This design was run with modified .lib files in place of the original ASAP7 PDK's. Gate delays, capacitances and power were changed (see the excerpt below), so these are not the results of the original ASAP7. The PDK's .lef, .gds and wire RC files are unchanged.

<file path="config.mk">
export PLATFORM = asap7
export DESIGN_NAME = rom_bus_arbiter
export DESIGN_NICKNAME = d
export VERILOG_FILES = /design/src/rtl/rom_bus_arbiter.sv
export SDC_FILE = /design/constraint.sdc
export NUM_CORES = 1
export LEC_CHECK = 0
export BUFFER_PORTS_ARGS = -buffer_cell BUFx2_ASAP7_75t_R
export CAP_MARGIN = 20
export CORE_UTILIZATION = 54
export CORNER = TC
export DETAILED_ROUTE_END_ITERATION = 10
export GPL_ROUTABILITY_DRIVEN = 0
export PLACE_DENSITY = 0.87
export SLEW_MARGIN = 20
export SYNTH_ARGS = -nofsm -noshare
export SYNTH_HDL_FRONTEND = slang
export SYNTH_SLANG_ARGS = --single-unit
export TC_NLDM_LIB_FILES = /design/modified/asap7sc7p5t_AO_RVT_TT_nldm_211120.lib /design/modified/asap7sc7p5t_INVBUF_RVT_TT_nldm_220122.lib /design/modified/asap7sc7p5t_OA_RVT_TT_nldm_211120.lib /design/modified/asap7sc7p5t_SIMPLE_RVT_TT_nldm_211120.lib /design/modified/asap7sc7p5t_SEQ_RVT_TT_nldm_220123.lib
</file>
<file path="constraint.sdc">
# times in ps, capacitances in fF
create_clock -name clk_i -period 400 [get_ports clk_i]
set_input_delay 0 -clock clk_i [delete_from_list [all_inputs] [get_ports clk_i]]
set_output_delay 0 -clock clk_i [all_outputs]
set_load 2 [all_outputs]
</file>
<file path="src/rtl/rom_bus_arbiter.sv">
// rom_bus_arbiter: owns the game-pak ROM bus and shares it between SNES host reads,
// GSU instruction-cache fetches and GSU ROM-buffer reads.
//
// Ports:
//   clk_i, rst_ni            core clock, asynchronous active-low reset
//   ron_i                    1 = GSU owns ROM, 0 = host owns ROM
//   host_rd_i/host_a_i       host read request (level) and address
//   host_d_o/host_rdy_o      host read data and one-cycle valid pulse
//   fetch_req_i/fetch_a_i    cache fetch request (held until rdy) and address
//   fetch_d_o/fetch_rdy_o    fetch data and one-cycle valid pulse
//   buf_req_i/buf_a_i        ROM-buffer request (held until rdy) and address
//   buf_d_o/buf_rdy_o        buffer data and one-cycle valid pulse
//   rom_a_o/rom_d_i          registered ROM address, ROM data
//   busy_o                   high while an access is in flight
module rom_bus_arbiter #(
    parameter int unsigned ROM_WAIT   = 4,
    parameter logic [7:0]  HOST_DUMMY = 8'h01
) (
    input  logic        clk_i,
    input  logic        rst_ni,
    input  logic        ron_i,
    input  logic        host_rd_i,
    input  logic [23:0] host_a_i,
    output logic [7:0]  host_d_o,
    output logic        host_rdy_o,
    input  logic        fetch_req_i,
    input  logic [23:0] fetch_a_i,
    output logic [7:0]  fetch_d_o,
    output logic        fetch_rdy_o,
    input  logic        buf_req_i,
    input  logic [23:0] buf_a_i,
    output logic [7:0]  buf_d_o,
    output logic        buf_rdy_o,
    output logic [23:0] rom_a_o,
    input  logic [7:0]  rom_d_i,
    output logic        busy_o
);

    localparam int unsigned CntW = (ROM_WAIT > 1) ? $clog2(ROM_WAIT) : 1;
    localparam logic GsuFetch = 1'b0;
    localparam logic GsuBuf   = 1'b1;

    typedef enum logic {StIdle, StAccess} state_e;
    typedef enum logic [1:0] {GntHost, GntFetch, GntBuf} gnt_e;

    state_e            state_q, state_d;
    gnt_e              gnt_q, gnt_d;
    logic [CntW-1:0]   cnt_q, cnt_d;
    logic              last_gsu_q, last_gsu_d;
    logic [23:0]       rom_a_q, rom_a_d;
    logic [7:0]        host_d_q, host_d_d, fetch_d_q, fetch_d_d, buf_d_q, buf_d_d;
    logic              host_rdy_q, host_rdy_d, fetch_rdy_q, fetch_rdy_d, buf_rdy_q, buf_rdy_d;
    logic              take_host, take_fetch, take_buf;
    logic              host_in_flight;

    always_comb begin
        take_host  = 1'b0;
        take_fetch = 1'b0;
        take_buf   = 1'b0;
        if (state_q == StIdle) begin
            if (!ron_i) begin
                take_host = host_rd_i;
            end else if (fetch_req_i && buf_req_i) begin
                // Round-robin: grant whichever GSU requester was not served last.
                take_fetch = (last_gsu_q == GsuBuf);
                take_buf   = (last_gsu_q == GsuFetch);
            end else begin
                take_fetch = fetch_req_i;
                take_buf   = buf_req_i;
            end
        end
    end

    assign host_in_flight = (state_q == StAccess) && (gnt_q == GntHost);

    always_comb begin
        state_d     = state_q;
        gnt_d       = gnt_q;
        cnt_d       = cnt_q;
        last_gsu_d  = last_gsu_q;
        rom_a_d     = rom_a_q;
        host_d_d    = host_d_q;
        fetch_d_d   = fetch_d_q;
        buf_d_d     = buf_d_q;
        host_rdy_d  = 1'b0;
        fetch_rdy_d = 1'b0;
        buf_rdy_d   = 1'b0;

        unique case (state_q)
            StIdle: begin
                if (take_host || take_fetch || take_buf) begin
                    state_d = StAccess;
                    cnt_d   = CntW'(ROM_WAIT - 1);
                    if (take_host) begin
                        gnt_d   = GntHost;
                        rom_a_d = host_a_i;
                    end else if (take_fetch) begin
                        gnt_d      = GntFetch;
                        rom_a_d    = fetch_a_i;
                        last_gsu_d = GsuFetch;
                    end else begin
                        gnt_d      = GntBuf;
                        rom_a_d    = buf_a_i;
                        last_gsu_d = GsuBuf;
                    end
                end
            end
            StAccess: begin
                if (cnt_q == '0) begin
                    state_d = StIdle;
                    unique case (gnt_q)
                        GntHost: begin
                            host_d_d   = rom_d_i;
                            host_rdy_d = 1'b1;
                        end
                        GntFetch: begin
                            fetch_d_d   = rom_d_i;
                            fetch_rdy_d = 1'b1;
                        end
                        GntBuf: begin
                            buf_d_d   = rom_d_i;
                            buf_rdy_d = 1'b1;
                        end
                        default: ;
                    endcase
                end else begin
                    cnt_d = cnt_q - 1'b1;
                end
            end
            default: state_d = StIdle;
        endcase

        // Host locked out while GSU owns ROM: answer with a dummy byte, never touching the bus.
        // Suppressed while a real host access drains so host_rdy never doubles up.
        if (ron_i && host_rd_i && !host_rdy_q && !host_in_flight) begin
            host_d_d   = HOST_DUMMY;
            host_rdy_d = 1'b1;
        end
    end

    always_ff @(posedge clk_i or negedge rst_ni) begin
        if (!rst_ni) begin
            state_q     <= StIdle;
            gnt_q       <= GntHost;
            cnt_q       <= '0;
            last_gsu_q  <= GsuBuf;
            rom_a_q     <= '0;
            host_d_q    <= '0;
            fetch_d_q   <= '0;
            buf_d_q     <= '0;
            host_rdy_q  <= 1'b0;
            fetch_rdy_q <= 1'b0;
            buf_rdy_q   <= 1'b0;
        end else begin
            state_q     <= state_d;
            gnt_q       <= gnt_d;
            cnt_q       <= cnt_d;
            last_gsu_q  <= last_gsu_d;
            rom_a_q     <= rom_a_d;
            host_d_q    <= host_d_d;
            fetch_d_q   <= fetch_d_d;
            buf_d_q     <= buf_d_d;
            host_rdy_q  <= host_rdy_d;
            fetch_rdy_q <= fetch_rdy_d;
            buf_rdy_q   <= buf_rdy_d;
        end
    end

    assign rom_a_o     = rom_a_q;
    assign host_d_o    = host_d_q;
    assign fetch_d_o   = fetch_d_q;
    assign buf_d_o     = buf_d_q;
    assign host_rdy_o  = host_rdy_q;
    assign fetch_rdy_o = fetch_rdy_q;
    assign buf_rdy_o   = buf_rdy_q;
    assign busy_o      = (state_q == StAccess);

endmodule
</file>
<file path="asap7_excerpts/config.mk">
# Some lines of asap7/config.mk
# The design's config.mk overrides what is set with ?=.
export DONT_USE_CELLS          = *x1p*_ASAP7* *xp*_ASAP7*
export DONT_USE_CELLS          += SDF* ICG*
export IO_PLACER_H             ?= M4
export IO_PLACER_V             ?= M5
export MIN_ROUTING_LAYER       ?= M2
export MIN_CLK_ROUTING_LAYER   ?= M4
export MAX_ROUTING_LAYER       ?= M7
</file>
<file path="asap7_excerpts/tech.lef">
# Some lines of asap7/lef/asap7_tech_1x_201209.lef
LAYER M2
  TYPE ROUTING ;
  DIRECTION HORIZONTAL ;
  WIDTH 0.018 ;
  PITCH 0.045 0.036 ;
END M2
LAYER M3
  TYPE ROUTING ;
  DIRECTION VERTICAL ;
  PITCH 0.036 ;
  WIDTH 0.018 ;
END M3
LAYER M4
  TYPE ROUTING ;
  DIRECTION HORIZONTAL ;
  PITCH 0.048 ;
  WIDTH 0.024 ;
END M4
LAYER M5
  TYPE ROUTING ;
  DIRECTION VERTICAL ;
  PITCH 0.048 ;
  WIDTH 0.024 ;
END M5
LAYER M6
  TYPE ROUTING ;
  DIRECTION HORIZONTAL ;
  PITCH 0.064 ;
  WIDTH 0.032 ;
END M6
LAYER M7
  TYPE ROUTING ;
  DIRECTION VERTICAL ;
  PITCH 0.064 ;
  WIDTH 0.032 ;
  TYPE ROUTING ;
  DIRECTION VERTICAL ;
END M7
# Some lines of asap7/lef/asap7sc7p5t_28_R_1x_220121a.lef
SITE asap7sc7p5t
  CLASS CORE ;
  SIZE 0.054 BY 0.270 ;
END asap7sc7p5t
</file>
<file path="asap7_excerpts/setRC.tcl">
# Some lines of asap7/setRC.tcl
# kohm/um and fF/um, for estimates until the routed wires are extracted.
set_layer_rc -layer M2 -resistance 4.62311E-02 -capacitance 1.84542E-01
set_layer_rc -layer M3 -resistance 3.63251E-02 -capacitance 1.53955E-01
set_layer_rc -layer M4 -resistance 2.03083E-02 -capacitance 1.89434E-01
set_layer_rc -layer M5 -resistance 1.93005E-02 -capacitance 1.71593E-01
set_layer_rc -layer M6 -resistance 1.18619E-02 -capacitance 1.76146E-01
set_layer_rc -layer M7 -resistance 1.25311E-02 -capacitance 1.47030E-01
set_wire_rc -signal -resistance 3.23151E-02 -capacitance 1.73323E-01
set_wire_rc -clock -resistance 5.13971E-02 -capacitance 1.44549E-01
</file>
<file path="asap7_excerpts/modified/cells.lib">
/* Modified .lib (not the original ASAP7 values) */
/* Excerpt of the modified library that the flow read. It holds, for a selection of cell families,
   the type with the most total area after synthesis (run 1). It also covers part of the worst setup
   path after synthesis (run 1). Some of that path's arcs have their delay table, with only the
   index points near the path's slews and loads. The other tables are samples, cut to their first
   index points. All files have the units and conditions of the first. Other cells, attributes and
   tables are omitted. */
/* /design/modified/asap7sc7p5t_AO_RVT_TT_nldm_211120.lib (modified) */
library (asap7sc7p5t_AO_RVT_TT_nldm_211120) {
  delay_model : table_lookup;
  capacitive_load_unit (1,ff);
  leakage_power_unit : "1pW";
  time_unit : "1ps";
  voltage_unit : "1V";
  nom_voltage : 0.7;
  lu_table_template (delay_template_7x7_x1) {
    variable_1 : input_net_transition;
    variable_2 : total_output_net_capacitance;
  }
  cell (AO21x2_ASAP7_75t_R) {
    area : 0.10206;
    pin (Y) {
      direction : output;
      function : "(A1 * A2) + (B)";
      timing () {
        related_pin : "A2";
        timing_sense : positive_unate;
        timing_type : combinational;
        cell_rise (delay_template_7x7_x1) {
          index_1 ("10, 20");
          index_2 ("1.44, 2.88");
          values ( \
            "11.582, 13.5216", \
            "13.1836, 15.1524" \
          );
        }
      }
    }
    pin (A1) {
      direction : input;
      capacitance : 0.511832;
    }
    pin (A2) {
      direction : input;
      capacitance : 0.526056;
    }
    pin (B) {
      direction : input;
      capacitance : 0.52665;
    }
  }
  cell (AOI211x1_ASAP7_75t_R) {
    area : 0.17496;
    leakage_power () {
      value : 138.398;
    }
    pin (Y) {
      direction : output;
      function : "(!A1 * !B * !C) + (!A2 * !B * !C)";
    }
    pin (A1) {
      direction : input;
      capacitance : 0.755644;
    }
    pin (A2) {
      direction : input;
      capacitance : 0.832653;
    }
    pin (B) {
      direction : input;
      capacitance : 0.810218;
    }
    pin (C) {
      direction : input;
      capacitance : 0.887055;
    }
  }
}
/* /design/modified/asap7sc7p5t_INVBUF_RVT_TT_nldm_220122.lib (modified) */
library (asap7sc7p5t_INVBUF_RVT_TT_nldm_211120) {
  lu_table_template (delay_template_7x7_x1) {
    variable_1 : input_net_transition;
    variable_2 : total_output_net_capacitance;
  }
  power_lut_template (power_template_7x7_x1) {
    variable_1 : input_transition_time;
    variable_2 : total_output_net_capacitance;
  }
  cell (BUFx3_ASAP7_75t_R) {
    area : 0.08748;
    leakage_power () {
      value : 554.564;
    }
    pin (Y) {
      direction : output;
      function : "A";
    }
    pin (A) {
      direction : input;
      capacitance : 0.679957;
    }
  }
  cell (BUFx6f_ASAP7_75t_R) {
    area : 0.1458;
    pin (Y) {
      direction : output;
      function : "A";
      timing () {
        related_pin : "A";
        timing_sense : positive_unate;
        timing_type : combinational;
        cell_fall (delay_template_7x7_x1) {
          index_1 ("40, 80");
          index_2 ("2.88, 5.76, 11.52, 23.04");
          values ( \
            "26.1828, 28.4182, 32.161, 38.651", \
            "34.1554, 36.5888, 40.4877, 47.1459" \
          );
        }
      }
    }
    pin (A) {
      direction : input;
      capacitance : 1.2991;
    }
  }
  cell (INVx1_ASAP7_75t_R) {
    area : 0.04374;
    leakage_power () {
      value : 105.899;
    }
    pin (Y) {
      direction : output;
      function : "!A";
      internal_power () {
        related_pin : "A";
        rise_power (power_template_7x7_x1) {
          index_1 ("5, 10, 20");
          index_2 ("0.72, 1.44, 2.88");
          values ( \
            "0.216405, 0.222067, 0.225893", \
            "0.206902, 0.212244, 0.213879", \
            "0.20357, 0.206946, 0.213659" \
          );
        }
      }
    }
    pin (A) {
      direction : input;
      capacitance : 0.582732;
    }
  }
  cell (INVx3_ASAP7_75t_R) {
    area : 0.0729;
    pin (Y) {
      direction : output;
      function : "!A";
      timing () {
        related_pin : "A";
        timing_sense : negative_unate;
        timing_type : combinational;
        cell_rise (delay_template_7x7_x1) {
          index_1 ("20, 40");
          index_2 ("2.88, 5.76");
          values ( \
            "8.95537, 12.1345", \
            "12.1286, 16.4751" \
          );
        }
      }
    }
    pin (A) {
      direction : input;
      capacitance : 1.66085;
    }
  }
}
/* /design/modified/asap7sc7p5t_OA_RVT_TT_nldm_211120.lib (modified) */
library (asap7sc7p5t_OA_RVT_TT_nldm_211120) {
  lu_table_template (delay_template_7x7_x1) {
    variable_1 : input_net_transition;
    variable_2 : total_output_net_capacitance;
  }
  cell (OAI22x1_ASAP7_75t_R) {
    area : 0.1458;
    leakage_power () {
      value : 272.713;
    }
    pin (Y) {
      direction : output;
      function : "(!A1 * !A2) + (!B1 * !B2)";
      timing () {
        related_pin : "A1";
        timing_sense : negative_unate;
        timing_type : combinational;
        cell_rise (delay_template_7x7_x1) {
          index_1 ("5, 10, 20");
          index_2 ("0.72, 1.44");
          values ( \
            "5.47177, 7.03819", \
            "6.13189, 7.70297", \
            "7.34188, 9.05648" \
          );
        }
      }
    }
    pin (A1) {
      direction : input;
      capacitance : 1.46627;
    }
    pin (A2) {
      direction : input;
      capacitance : 1.65523;
    }
    pin (B1) {
      direction : input;
      capacitance : 1.34088;
    }
    pin (B2) {
      direction : input;
      capacitance : 1.53685;
    }
  }
}
/* /design/modified/asap7sc7p5t_SIMPLE_RVT_TT_nldm_211120.lib (modified) */
library (asap7sc7p5t_SIMPLE_RVT_TT_nldm_211120) {
  lu_table_template (delay_template_7x7_x1) {
    variable_1 : input_net_transition;
    variable_2 : total_output_net_capacitance;
  }
  power_lut_template (power_template_7x7_x1) {
    variable_1 : input_transition_time;
    variable_2 : total_output_net_capacitance;
  }
  cell (AND3x1_ASAP7_75t_R) {
    area : 0.08748;
    leakage_power () {
      value : 234.771;
    }
    pin (Y) {
      direction : output;
      function : "(A * B * C)";
      timing () {
        related_pin : "A";
        timing_sense : positive_unate;
        timing_type : combinational;
        cell_rise (delay_template_7x7_x1) {
          index_1 ("5, 10, 20");
          index_2 ("0.72, 1.44, 2.88");
          values ( \
            "15.1132, 17.7231, 22.1864", \
            "16.0073, 18.6498, 23.0619", \
            "17.9849, 20.5514, 25.007" \
          );
        }
      }
      internal_power () {
        related_pin : "C";
        rise_power (power_template_7x7_x1) {
          index_1 ("5, 10, 20");
          index_2 ("0.72, 1.44, 2.88");
          values ( \
            "0.106726, 0.111382, 0.116386", \
            "0.103217, 0.107659, 0.112693", \
            "0.0980426, 0.102073, 0.104574" \
          );
        }
      }
    }
    pin (A) {
      direction : input;
      capacitance : 0.631038;
    }
    pin (B) {
      direction : input;
      capacitance : 0.591726;
    }
    pin (C) {
      direction : input;
      capacitance : 0.59095;
    }
  }
  cell (NAND2x1_ASAP7_75t_R) {
    area : 0.08748;
    leakage_power () {
      value : 193.419;
    }
    pin (Y) {
      direction : output;
      function : "(!A) + (!B)";
      timing () {
        related_pin : "A";
        timing_sense : negative_unate;
        timing_type : combinational;
        cell_rise (delay_template_7x7_x1) {
          index_1 ("5, 10, 20");
          index_2 ("0.72, 1.44");
          values ( \
            "6.84889, 8.80526", \
            "7.98105, 10.0016", \
            "10.3955, 12.378" \
          );
        }
      }
    }
    pin (A) {
      direction : input;
      capacitance : 0.990183;
    }
    pin (B) {
      direction : input;
      capacitance : 0.990331;
    }
  }
  cell (NOR2x1_ASAP7_75t_R) {
    area : 0.08748;
    leakage_power () {
      value : 136.224;
    }
    pin (Y) {
      direction : output;
      function : "(!A * !B)";
      timing () {
        related_pin : "A";
        timing_sense : negative_unate;
        timing_type : combinational;
        cell_rise (delay_template_7x7_x1) {
          index_1 ("5, 10, 20");
          index_2 ("0.72, 1.44, 2.88");
          values ( \
            "9.21118, 11.9957, 17.4812", \
            "10.7035, 13.51, 19.024", \
            "13.0728, 16.1957, 21.7393" \
          );
        }
      }
    }
    pin (A) {
      direction : input;
      capacitance : 1.09148;
    }
    pin (B) {
      direction : input;
      capacitance : 1.10873;
    }
  }
  cell (OR3x1_ASAP7_75t_R) {
    area : 0.08748;
    leakage_power () {
      value : 196.585;
    }
    pin (Y) {
      direction : output;
      function : "(A) + (B) + (C)";
    }
    pin (A) {
      direction : input;
      capacitance : 0.774877;
    }
    pin (B) {
      direction : input;
      capacitance : 0.724511;
    }
    pin (C) {
      direction : input;
      capacitance : 0.724886;
    }
  }
  cell (OR5x2_ASAP7_75t_R) {
    area : 0.13122;
    pin (Y) {
      direction : output;
      function : "(A) + (B) + (C) + (D) + (E)";
      timing () {
        related_pin : "E";
        timing_sense : positive_unate;
        timing_type : combinational;
        cell_fall (delay_template_7x7_x1) {
          index_1 ("10, 20");
          index_2 ("5.76, 11.52");
          values ( \
            "67.3684, 79.7781", \
            "69.1735, 81.6084" \
          );
        }
      }
    }
    pin (A) {
      direction : input;
      capacitance : 0.677408;
    }
    pin (B) {
      direction : input;
      capacitance : 0.615016;
    }
    pin (C) {
      direction : input;
      capacitance : 0.612601;
    }
    pin (D) {
      direction : input;
      capacitance : 0.614589;
    }
    pin (E) {
      direction : input;
      capacitance : 0.663113;
    }
  }
  cell (TIEHIx1_ASAP7_75t_R) {
    area : 0.04374;
    leakage_power () {
      value : 1.85889;
    }
    pin (H) {
      direction : output;
      function : "1";
    }
  }
}
/* /design/modified/asap7sc7p5t_SEQ_RVT_TT_nldm_220123.lib (modified) */
library (asap7sc7p5t_SEQ_RVT_TT_nldm_220123) {
  lu_table_template (delay_template_7x7) {
    variable_1 : input_net_transition;
    variable_2 : total_output_net_capacitance;
  }
  power_lut_template (passive_power_template_7x1) {
    variable_1 : input_transition_time;
  }
  cell (DFFASRHQNx1_ASAP7_75t_R) {
    area : 0.37908;
    leakage_power () {
      value : 559.797;
    }
    pin (QN) {
      direction : output;
      function : "IQN";
      timing () {
        related_pin : "CLK";
        timing_sense : non_unate;
        timing_type : rising_edge;
        cell_fall (delay_template_7x7) {
          index_1 ("5, 10, 20");
          index_2 ("2.88, 5.76, 11.52");
          values ( \
            "61.8388, 74.1937, 94.0792", \
            "63.4298, 75.7845, 95.6745", \
            "66.5217, 78.8787, 98.7703" \
          );
        }
      }
    }
    pin (CLK) {
      direction : input;
      capacitance : 0.615656;
      internal_power () {
        when : "(!D * !RESETN * !SETN * !QN)";
        rise_power (passive_power_template_7x1) {
          index_1 ("5, 10, 20");
          values ( \
            "0.429893, 0.425214, 0.417357" \
          );
        }
      }
    }
    pin (D) {
      direction : input;
      capacitance : 0.747033;
    }
    pin (RESETN) {
      direction : input;
      capacitance : 0.983921;
    }
    pin (SETN) {
      direction : input;
      capacitance : 1.43567;
    }
    ff (IQN,IQNN) {
      clear : "!SETN";
      clocked_on : "CLK";
      next_state : "!D";
      preset : "!RESETN";
    }
  }
}
</file>
Results with the modified .lib:
### Cells and area after synthesis (run 1), for the excerpt's cell types

Cells by type:

| library cell | number | area (um^2) |
|---|---|---|
| DFFASRHQNx1 | 57 | 21.608 |
| INVx1 | 61 | 2.668 |
| AND3x1 | 28 | 2.449 |
| AOI211x1 | 13 | 2.274 |
| OAI22x1 | 13 | 1.895 |
| AO21x2 | 8 | 0.816 |
| BUFx3 | 8 | 0.700 |
| NAND2x1 | 5 | 0.437 |
| OR3x1 | 4 | 0.350 |
| NOR2x1 | 3 | 0.262 |
| BUFx6f | 1 | 0.146 |
| OR5x2 | 1 | 0.131 |
| INVx3 | 1 | 0.073 |
| TIEHIx1 | 1 | 0.044 |
| types not in the excerpt (14) | 104 | 10.760 |
| total | 308 | 44.615 |

### Worst setup path after synthesis (run 1), arc by arc

OpenSTA, ideal clock, no wires.

| start of the path | value |
|---|---|
| path kind | register to register |
| clock arrival at the launching flip-flop | 0.0 ps |

Arc by arc:

| library cell | arc | transitions | input transition (ps) | load capacitance (fF) | arc delay (ps) | arrival at the output (ps) |
|---|---|---|---|---|---|---|
| DFFASRHQNx1 | CLK->QN | rise->fall | 0.0 | 4.76 | 68.3 | 68.3 |
| BUFx6f | A->Y | fall->fall | 46.1 | 7.38 | 30.7 | 99.1 |
| OR5x2 | E->Y | fall->fall | 13.8 | 6.17 | 68.9 | 168.0 |
| INVx3 | A->Y | fall->rise | 36.0 | 4.96 | 14.4 | 182.4 |
| AO21x2 | A2->Y | rise->rise | 16.7 | 0.75 | 11.7 | 194.1 |

| end of the path | value |
|---|---|
| arrival | 194.1 ps |
| required time | 383.3 ps |
| setup slack | 189.2 ps |

Results with the modified .lib:
==> impl_metrics.env, run 1 <==
export IMPL_yosysSeqAreaShare_pct=48.4
export IMPL_cts_buffers=9
export IMPL_place_area_um2=58.0
export IMPL_fp_dieH_um=11.1
export IMPL_grt_max_degree=45
export IMPL_dp_hpwl_um=796
export IMPL_cts_resized=0
export IMPL_num_rows=33
export IMPL_htreeDepth=3
export IMPL_status="stopped before the end"
export IMPL_ios=138
export IMPL_cts_buffer_depth=2
export IMPL_yosysWarnings=1
export IMPL_synth_area_per_cell_um2=0.145
export IMPL_syn_instance_count=308
export IMPL_synth_main_ff_cell="DFFASRHQNx1"
export IMPL_dp_cells=554
export IMPL_die_w_um=11.1
export IMPL_cts_root_buf="BUFx2"
export IMPL_cts_sinks=57
export IMPL_cts_hold_buf=116
export IMPL_last_stage_reached="global routing"
export IMPL_synth_distinct_cells=28
export IMPL_ys_async_sr_fraction_pct=100
export IMPL_netlist_area_um2=44.6
export IMPL_toolErrorMsg="[ERROR DPL-0033] detailed placement checks failed during check placement."
export IMPL_port_buffers=137
export IMPL_postCtsSetupRepairBufs=0
export IMPL_start_util_pct=55.5
export IMPL_ys_ff_latch=57
synth_stat cells (2+ instances only):
master,n,share of area (%)
OA211x2,4,1.0
BUFx3,8,1.6
AND3x1,28,5.5
NAND2x1,5,0.98
OR5x1,2,0.52
INVx1,61,6.0
OA22x2,11,3.6
INVx2,2,0.26
AND2x2,17,3.3
DFFASRHQNx1,57,48
OAI21x1,16,4.2
AOI211x1,13,5.1
BUFx2,8,1.3
NOR2x1,3,0.59
OA21x2,14,3.2
AO21x1,21,4.1
OAI22x1,13,4.2
AO21x2,8,1.8
AO22x1,5,1.5
OR3x1,4,0.78
through the flow:
stage | hold slack, ps | setup WS (ps)
3_5_place_dp | 18.4 | 143
2_1_floorplan | -24.5 | 189
4_1_cts | -51.8 | 105
3_3_place_gp | 18.1 | 145
cells by family after synthesis:
logic type	count (synthesis)	synth area share, %
AO/OA/AOI/OAI	107	29.4
buffers and inverters	81	9.61
AND/OR/NAND/NOR	62	12.5
flip-flops	57	48.4
other	1	0.0980
==> inputs of run 2 (changes only) <==
- CORE_UTILIZATION: 54 -> 40
- PLACE_DENSITY: 0.87 -> unset
- PLACE_DENSITY_LB_ADDON: unset -> 0.15
Results with the modified .lib:
==> run 2 against run 1 <==
- the flow now finishes, with violations (hold timing)
- synthesized cell count stayed put
- synthesized area stayed put
==> impl_metrics.env, run 2 <==
export IMPL_cap_violations=0
export IMPL_cts_resized=0
export IMPL_netlist_area_um2=44.6
export IMPL_synth_common_cells="61 x INVx1, 57 x DFFASRHQNx1, 28 x AND3x1"
export IMPL_num_rows=38
export IMPL_end_kind="register"
export IMPL_ys_async_sr_fraction_pct=100
export IMPL_period_share_pct=81.7
export IMPL_clk_latency_ps=64
export IMPL_htreeDepth=3
export IMPL_start_util_pct=41.3
export IMPL_p_switching_mw=0.456
export IMPL_violations="hold timing"
export IMPL_largest_reg_flops=24
export IMPL_cts_buffer_depth=2
export IMPL_power_frac_seq_pct=32.2
export IMPL_vdd_drop_max_v=0.00846
export IMPL_fmax_mhz=3060
export IMPL_p_comb_share_pct=56.2
export IMPL_synth_top_area_cell="DFFASRHQNx1"
export IMPL_worst_pin_slew_ps=159
export IMPL_synthTopCellsByArea="DFFASRHQNx1 48%, INVx1 6.0%, AND3x1 5.5%"
export IMPL_postLayoutCoreUtil_pct=73.9
export IMPL_track_usage_pct=9.30
export IMPL_rsz0062_at_grt="no"
export IMPL_slew_headroom_pct=50.2
export IMPL_intPower_mw=1.11
export IMPL_routed_via_density=5.82
export IMPL_core_area_um2=108
export IMPL_yosysSeqAreaShare_pct=48.4
export IMPL_clkTransAtPathRegs_ps=37
export IMPL_crit_fanout=27
export IMPL_syn_instance_count=308
export IMPL_dp_cells=564
export IMPL_port_buffers=137
export IMPL_wl_um=1380
export IMPL_wire_per_inst_um=1.64
export IMPL_drtIter0Drc=76
export IMPL_p_leak_nw=135
export IMPL_fp_dieH_um=12.6
export IMPL_status="complete, but fails checks"
export IMPL_layout_common_cells="408 x BUFx2, 62 x INVx1, 57 x DFFASRHQNx1, 57 x TIEHIx1, 28 x AND3x1"
export IMPL_drtAntennaViolNets=0
export IMPL_finalHoldViolCount=1
export IMPL_clockPowerShare_pct=11.6
export IMPL_n_antenna_cell=0
export IMPL_synth_area_per_cell_um2=0.145
export IMPL_die_area_um2=158
export IMPL_switching_share_pct=29.2
export IMPL_synth_main_ff_cell="DFFASRHQNx1"
export IMPL_rr_worst_depth=8
export IMPL_tns_ps=0
export IMPL_num_vias=4912
export IMPL_drc=0
export IMPL_yosysWarnings=1
export IMPL_grt_overflow=0
export IMPL_power_density_mw_per_mm2=19600
export IMPL_ys_ff_latch=57
export IMPL_setup_viol=0
export IMPL_yosysMostFrequentCell="INVx1"
export IMPL_min_path_cells=4
export IMPL_cts_tree="done"
export IMPL_skew_ps=5.92
export IMPL_grt_max_degree=43
export IMPL_arrival_ps=375
export IMPL_dp_hpwl_um=807
export IMPL_cts_root_buf="BUFx2"
export IMPL_final_max_slew_viol_count=0
export IMPL_finalNetCount=849
export IMPL_layout_commonest_cell="BUFx2"
export IMPL_stdcell_count=844
export IMPL_critPathRequiredTime_ps=449
export IMPL_grt_pass1_wl_um=1920
export IMPL_fin_crit_ps=327
export IMPL_min_path_type="in -> reg"
export IMPL_synth_distinct_cells=28
export IMPL_cts_buffers=9
export IMPL_die_w_um=12.6
export IMPL_syn_to_final_growth_pct=79.1
export IMPL_start_kind="register"
export IMPL_ios=138
export IMPL_yosys_area_top_type_share_pct=48.4
export IMPL_grt_pass1_vias=4211
export IMPL_cts_sinks=57
export IMPL_firstDrtPassIters=4
export IMPL_drive_gt1_share_pct=62.2
export IMPL_fin_hold_ws_ps=-27.9
export IMPL_path_class="reg -> reg"
## run 2: cell type report
type | instances | area, um2
Clock buffer | 12 | 1.44
Clock inverter | 4 | 0.510
Fill cell | 545 | 28.2
Inverter | 64 | 2.86
Multi-Input combinational cell | 169 | 18.7
Sequential cell | 57 | 21.6
Tap cell | 76 | 2.22
Tie cell | 57 | 2.49
Timing Repair Buffer | 405 | 30.1
## run 2: through the flow
stage	instance area, um2	setup slack, ps	power, mW
after CTS	68.9	110	1.39
after detailed placement	58.2	144	1.10
after floorplan	47.1	189	0.945
after global placement	58.2	151	1.10
after global routing	79.9	63.2	1.61
final	79.9	73.3	1.56
## run 2: cell families after synthesis
kind of cell | share of synthesized area, %
and+or+nand+nor | 12.5
other | 0.0980
buffers and inverters | 9.61
AOI/OAI and AO/OA | 29.4
DFF | 48.4
## run 2: per-layer routing
layer / up-vias / share of wire, % / GRT usage, % / wire (um)
M1: 1898 / - / - / -
M2: 2571 / 31 / 18.4 / 431
M3: 348 / 52 / 18.3 / 725
M4: 95 / 9.3 / 3.50 / 129
M5: 0 / 7.0 / 5.70 / 97
M6: 0 / 0 / 0 / 0
M7: - / 0 / 0 / 0
## run 2: repair_timing
action	4_1_cts	5_1_grt
setup buffers	0	0
hold endpoints to repair	95	84
hold buffers	120	142
## run 2: final timing paths
kind | start | endpoint | slack [ps]
max in group asynchronous | rst_ni | rom_a_o[22]$_DFFE_PN0P_ | 298
max | busy_o$_DFF_PN0_ | rom_a_o[1]$_DFFE_PN0P_ | 73
min in group asynchronous | rst_ni | rom_a_o[21]$_DFFE_PN0P_ | 27
min reg2reg | host_d_o[4]$_DFFE_PN0P_ | host_d_o[4]$_DFFE_PN0P_ | 49
max reg2reg | busy_o$_DFF_PN0_ | rom_a_o[1]$_DFFE_PN0P_ | 73
min | buf_a_i[23] | rom_a_o[23]$_DFFE_PN0P_ | -28
## run 2: critical path, cell delays in order, from the launching register on
cell         delay (ps)
DFFASRHQNx1         105
AND3x1               25
NAND2x1              68
AOI211x1             25
BUFx2                25
OAI22x1               8
BUFx2                19
BUFx2                16
BUFx2                17
## run 2: power groups by stage
| stage | combinational (mW) | clock, mW | sequential, mW |
|---|---|---|---|
| final | 0.879 | 0.181 | 0.504 |
| after global routing | 0.909 | 0.189 | 0.509 |
| after CTS | 0.708 | 0.182 | 0.504 |
| after detailed placement | 0.587 | 0 | 0.514 |
| after global placement | 0.583 | 0 | 0.513 |
| after floorplan | 0.441 | 0 | 0.504 |
No activity file was read; power rests on OpenSTA's default activity.
==> inputs of run 3 (changes only) <==
- clock period: 400 -> 270 ps (I/O delays scaled with it)
Results with the modified .lib:
==> run 3 against run 2 <==
- the run still ends with hold timing unresolved
- first-iteration DRC count is 16% higher
- sequential cell count stayed put
- register-to-register slack worse by 66 ps
- routed wire length is 1.2% higher
- count of clock-buffer cells in the layout is 1 higher
- worst setup slack worse by 66 ps
- non-clock buffer count is 3 higher
- sequential share of layout area is 0.059 points lower
- cell count is 0.24% higher
- highest routed layer unchanged
==> impl_metrics.env, run 3 (same netlist as run 2, synthesis figures left out) <==
export IMPL_cts_root_buf="BUFx2"
export IMPL_postLayoutCoreUtil_pct=74.1
export IMPL_die_area_um2=158
export IMPL_firstDrtPassIters=4
export IMPL_cap_violations=0
export IMPL_grt_pass1_wl_um=1960
export IMPL_layout_common_cells="407 x BUFx2, 61 x INVx1, 57 x DFFASRHQNx1, 57 x TIEHIx1, 28 x AND3x1"
export IMPL_m2Wirelength_um=441
export IMPL_grt_pass1_vias=4307
export IMPL_violations="hold timing"
export IMPL_period_share_pct=97.4
export IMPL_core_area_um2=108
export IMPL_cts_resized=0
export IMPL_drtAntennaViolNets=0
export IMPL_fin_hold_ws_ps=-15.7
export IMPL_track_usage_pct=9.47
export IMPL_place_area_um2=59.0
export IMPL_drtIter0Drc=88
export IMPL_n_antenna_cell=0
export IMPL_multi_input_area_um2=18.7
export IMPL_vdd_drop_max_v=0.0133
export IMPL_p_leak_nw=137
export IMPL_cts_buffers=9
export IMPL_status="complete, but fails checks"
export IMPL_finalHoldViolCount=8
export IMPL_worst_pin_slew_ps=100
export IMPL_port_buffers=137
export IMPL_syn_to_final_growth_pct=79.4
export IMPL_power_density_mw_per_mm2=28200
export IMPL_cts_hold_buf=119
export IMPL_skew_ps=6.09
export IMPL_end_kind="register"
export IMPL_grt_max_degree=26
export IMPL_clk_latency_ps=63
export IMPL_start_util_pct=41.3
export IMPL_wire_per_inst_um=1.65
export IMPL_dr_wl_m4_um=130
export IMPL_dp_hpwl_um=842
export IMPL_arrival_ps=310
export IMPL_fp_dieH_um=12.6
export IMPL_slew_headroom_pct=68.7
export IMPL_drc=0
export IMPL_htreeDepth=3
export IMPL_fmax_mhz=3800
export IMPL_drive_gt1_share_pct=62.5
export IMPL_fin_crit_ps=263
export IMPL_critPathRequiredTime_ps=317
export IMPL_routed_via_density=5.85
export IMPL_min_path_type="in -> reg"
export IMPL_grt_overflow=0
export IMPL_start_kind="register"
export IMPL_n_fill_cell=557
export IMPL_postCtsSetupRepairBufs=0
export IMPL_cts_sinks=57
export IMPL_die_w_um=12.6
export IMPL_clkTransAtPathRegs_ps=38
export IMPL_setup_viol=0
export IMPL_cts_buffer_depth=2
export IMPL_final_area_um2=80.1
export IMPL_ios=138
export IMPL_tns_ps=0
export IMPL_num_rows=38
export IMPL_path_class="reg -> reg"
export IMPL_final_max_slew_viol_count=0
export IMPL_crit_fanout=11
export IMPL_cts_tree="done"
export IMPL_finalNetCount=852
export IMPL_wl_m3_um=748
export IMPL_wl_um=1400
export IMPL_layout_commonest_cell="BUFx2"
export IMPL_num_vias=4947
export IMPL_largest_reg_flops=24
export IMPL_rrSetupSlack_ps=7
export IMPL_ff_latch_area_um2=21.6
-- run 3: power breakdown --
part           leakage [nW]  switching [mW]  internal, mW
clock                  6.16           0.124         0.160
combinational           112           0.467         0.767
sequential             19.1          0.0731         0.668
-- run 3: per-stage QoR --
stage	cells	power [mW]	hold WS, ps	worst slack (ps)
after floorplan	364	1.40	-24.5	59.2
after global placement	570	1.65	17.7	42.7
after detailed placement	570	1.65	18.0	39.7
after CTS	704	2.10	-50.9	17.3
after global routing	846	2.32	-16.9	-3.73
final	846	2.26	-15.7	6.91
-- run 3: final cells by class --
class / count / area share [%]
multi-input cells: 169 / 23.3
tie cells: 57 / 3.11
inverters: 64 / 3.57
clock buffers: 13 / 1.99
repair buffers: 408 / 37.7
well taps: 76 / 2.77
flip-flops and latches: 57 / 27.0
clock inverters: 2 / 0.546
-- run 3: critical path: stages, from the launching register on --
cell and delay (ps):
DFFASRHQNx1 83, OAI21x1 10, BUFx2 20, AOI21x1 31
BUFx3 46, OAI21x1 9, BUFx2 20, OAI22x1 7
BUFx2 18
-- run 3: final timing paths --
path                                          from                 endpoint  depth (start not counted)
setup / recovery                  busy_o$_DFF_PN0_   rom_a_o[3]$_DFFE_PN0P_                          8
hold / removal                        fetch_a_i[6]   rom_a_o[6]$_DFFE_PN0P_                          6
setup reg to reg                  busy_o$_DFF_PN0_   rom_a_o[3]$_DFFE_PN0P_                          8
hold reg to reg            host_d_o[2]$_DFFE_PN0P_  host_d_o[2]$_DFFE_PN0P_                          2
max in group asynchronous                   rst_ni   last_gsu_q$_DFFE_PN1P_                          6
min in group asynchronous                   rst_ni  rom_a_o[22]$_DFFE_PN0P_                          6
-- run 3: layer usage --
metal	part of all wire, %	vias to the layer above	GRT usage, %
M7	0	-	0
M6	0	0	0
M5	5.6	0	4.71
M4	9.3	97	3.72
M3	53	330	19.6
M2	32	2617	18.4
M1	-	1903	-
==> inputs of run 4 (changes only) <==
- REMOVE_ABC_BUFFERS: unset -> 1
- clock period: 270 -> 210 ps (I/O delays scaled with it)
Results with the modified .lib:
==> run 4 against run 3 <==
- the flow still finishes with violations (hold timing)
- count of clock-buffer cells in the layout is the same
- global-route usage shrank 0.22 points
- core utilization grew 1.6 points
- total power grew 20%
- critical endpoint unchanged
- largest power group unchanged
- highest routed layer unchanged
==> impl_metrics.env, run 4 (same netlist as run 2, synthesis figures left out) <==
export IMPL_status="complete, but fails checks"
export IMPL_violations="hold timing"
export IMPL_largest_reg_flops=24
export IMPL_grt_pass1_wl_um=1940
export IMPL_start_util_pct=41.3
export IMPL_grt_pass1_vias=4212
export IMPL_cts_buffer_depth=2
export IMPL_tns_ps=0
export IMPL_crit_fanout=13
export IMPL_die_area_um2=158
export IMPL_power_density_mw_per_mm2=33100
export IMPL_start_kind="register"
export IMPL_wl_um=1570
export IMPL_min_path_type="in -> reg"
export IMPL_fp_dieH_um=12.6
export IMPL_finalNetCount=868
export IMPL_num_vias=5115
export IMPL_grt_max_degree=26
export IMPL_grt_overflow=0
export IMPL_vdd_drop_max_v=0.0156
export IMPL_finalHoldViolCount=24
export IMPL_clk_latency_ps=64
export IMPL_layout_commonest_cell="BUFx2"
export IMPL_firstDrtPassIters=4
export IMPL_r2r_start="busy_o$_DFF_PN0_"
export IMPL_ios=138
export IMPL_n_antenna_cell=0
export IMPL_final_max_slew_viol_count=0
export IMPL_min_path_cells=5
export IMPL_cts_tree="done"
export IMPL_port_buffers=137
export IMPL_setup_viol=0
export IMPL_cts_root_buf="BUFx2"
export IMPL_dp_hpwl_um=862
export IMPL_postLayoutCoreUtil_pct=75.7
export IMPL_rr_worst_depth=5
export IMPL_track_usage_pct=9.26
export IMPL_worst_pin_slew_ps=123
export IMPL_core_area_um2=108
export IMPL_cap_violations=0
export IMPL_cts_sinks=57
export IMPL_period_share_pct=99.9
export IMPL_reg2reg_to="rom_a_o[3]$_DFFE_PN0P_"
export IMPL_critPathRequiredTime_ps=256
export IMPL_fmax_mhz=4770
export IMPL_hp_start="buf_a_i[5]"
export IMPL_p_leak_nw=143
export IMPL_drtIter0Drc=125
export IMPL_drc=0
export IMPL_drive_gt1_share_pct=63.5
export IMPL_rrSetupSlack_ps=0.3
export IMPL_clkTransAtPathRegs_ps=38
export IMPL_drtAntennaViolNets=0
export IMPL_n_fill_cell=446
export IMPL_arrival_ps=255
export IMPL_die_w_um=12.6
export IMPL_htreeDepth=3
export IMPL_end_kind="register"
export IMPL_num_rows=38
export IMPL_skew_ps=6.28
export IMPL_syn_to_final_growth_pct=83.4
export IMPL_cts_buffers=9
export IMPL_worstHoldEndpoint="rom_a_o[5]$_DFFE_PN0P_"
export IMPL_slew_headroom_pct=61.5
export IMPL_layout_common_cells="412 x BUFx2, 61 x INVx1, 57 x DFFASRHQNx1, 57 x TIEHIx1, 28 x AND3x1"
export IMPL_path_class="reg -> reg"
export IMPL_fin_crit_ps=210
export IMPL_wire_per_inst_um=1.82
export IMPL_fin_hold_ws_ps=-18.6
export IMPL_routed_via_density=5.93
==> run 4: cell count changes in the layout (fill, tap and decap cells not counted), sizes merged <==
cell     before  now
BUF         421  437
CKINVDC       1    0
INV          65   67
==> run 4: worst max-delay path by stage <==
stage / startpoint / to / slack [ps] / depth (start not counted)
after global routing: busy_o$_DFF_PN0_ / rom_a_o[3]$_DFFE_PN0P_ / -1 / 6
after floorplan: busy_o$_DFF_PN0_ / rom_a_o[23]$_DFFE_PN0P_ / -73 / 4
after global placement: busy_o$_DFF_PN0_ / buf_d_o[6]$_DFFE_PN0P_ / 2 / 4
final: busy_o$_DFF_PN0_ / rom_a_o[3]$_DFFE_PN0P_ / 0.3 / 5
after detailed placement: busy_o$_DFF_PN0_ / buf_d_o[4]$_DFFE_PN0P_ / -2 / 4
after CTS: busy_o$_DFF_PN0_ / buf_d_o[5]$_DFFE_PN0P_ / 3 / 4
==> run 4: worst max-delay path, stage by stage (launching register included) <==
cell and delay (ps):
DFFASRHQNx1 62, BUFx3 23, BUFx3 20, AND3x1 51
AOI211x1 19, OAI22x1 10
==> run 4: what timing repair did <==
item	CTS	global route
pin swaps	0	1
hold endpoints to repair	76	24
gates resized for setup	0	4
gates cloned	0	0
setup buffers	1	0
hold buffers	121	145
endpoints found under the setup margin	9	6
==> run 4: layout make-up <==
class	instances	area [um2]	share of cell area [%]
tie	57	2.49	3.05
inverter	64	2.86	3.49
multi-input combinational	169	18.9	23.1
clock inverter	3	0.219	0.267
clock buffer	13	1.76	2.16
sequential	57	21.6	26.4
timing repair buffer	424	31.7	38.8
tap	76	2.22	2.71
==> run 4: power breakdown <==
part | internal [mW] | switching (mW)
Combinational | 0.803 | 0.580
Clock | 0.233 | 0.154
Sequential | 0.859 | 0.0811
Total | 1.90 | 0.816
==> run 4: metal layers <==
layer  part of all wire (%)  GRT usage, %  wire [um]  up-vias
M7                        0             0          0        -
M3                       51          17.8        809      436
M1                        -             -          -     1936
M5                      5.7          4.20         90        0
M6                        0             0          0        0
M4                       11          4.44        178       78
M2                       31          19.3        493     2665
==> run 4: per-stage QoR <==
step | cell area (um2) | hold slack, ps | instances | setup WS, ps | power [mW]
floorplan | 45.6 | -24.5 | 347 | -72.6 | 1.77
finish | 81.8 | -18.6 | 863 | 0.292 | 2.71
detailed placement | 60.1 | 18.0 | 580 | -2.06 | 2.18
global route | 81.8 | -24.7 | 863 | -1.46 | 2.78
CTS | 70.9 | -56.5 | 718 | 3.12 | 2.62
global placement | 60.1 | 17.6 | 580 | 2.17 | 2.16
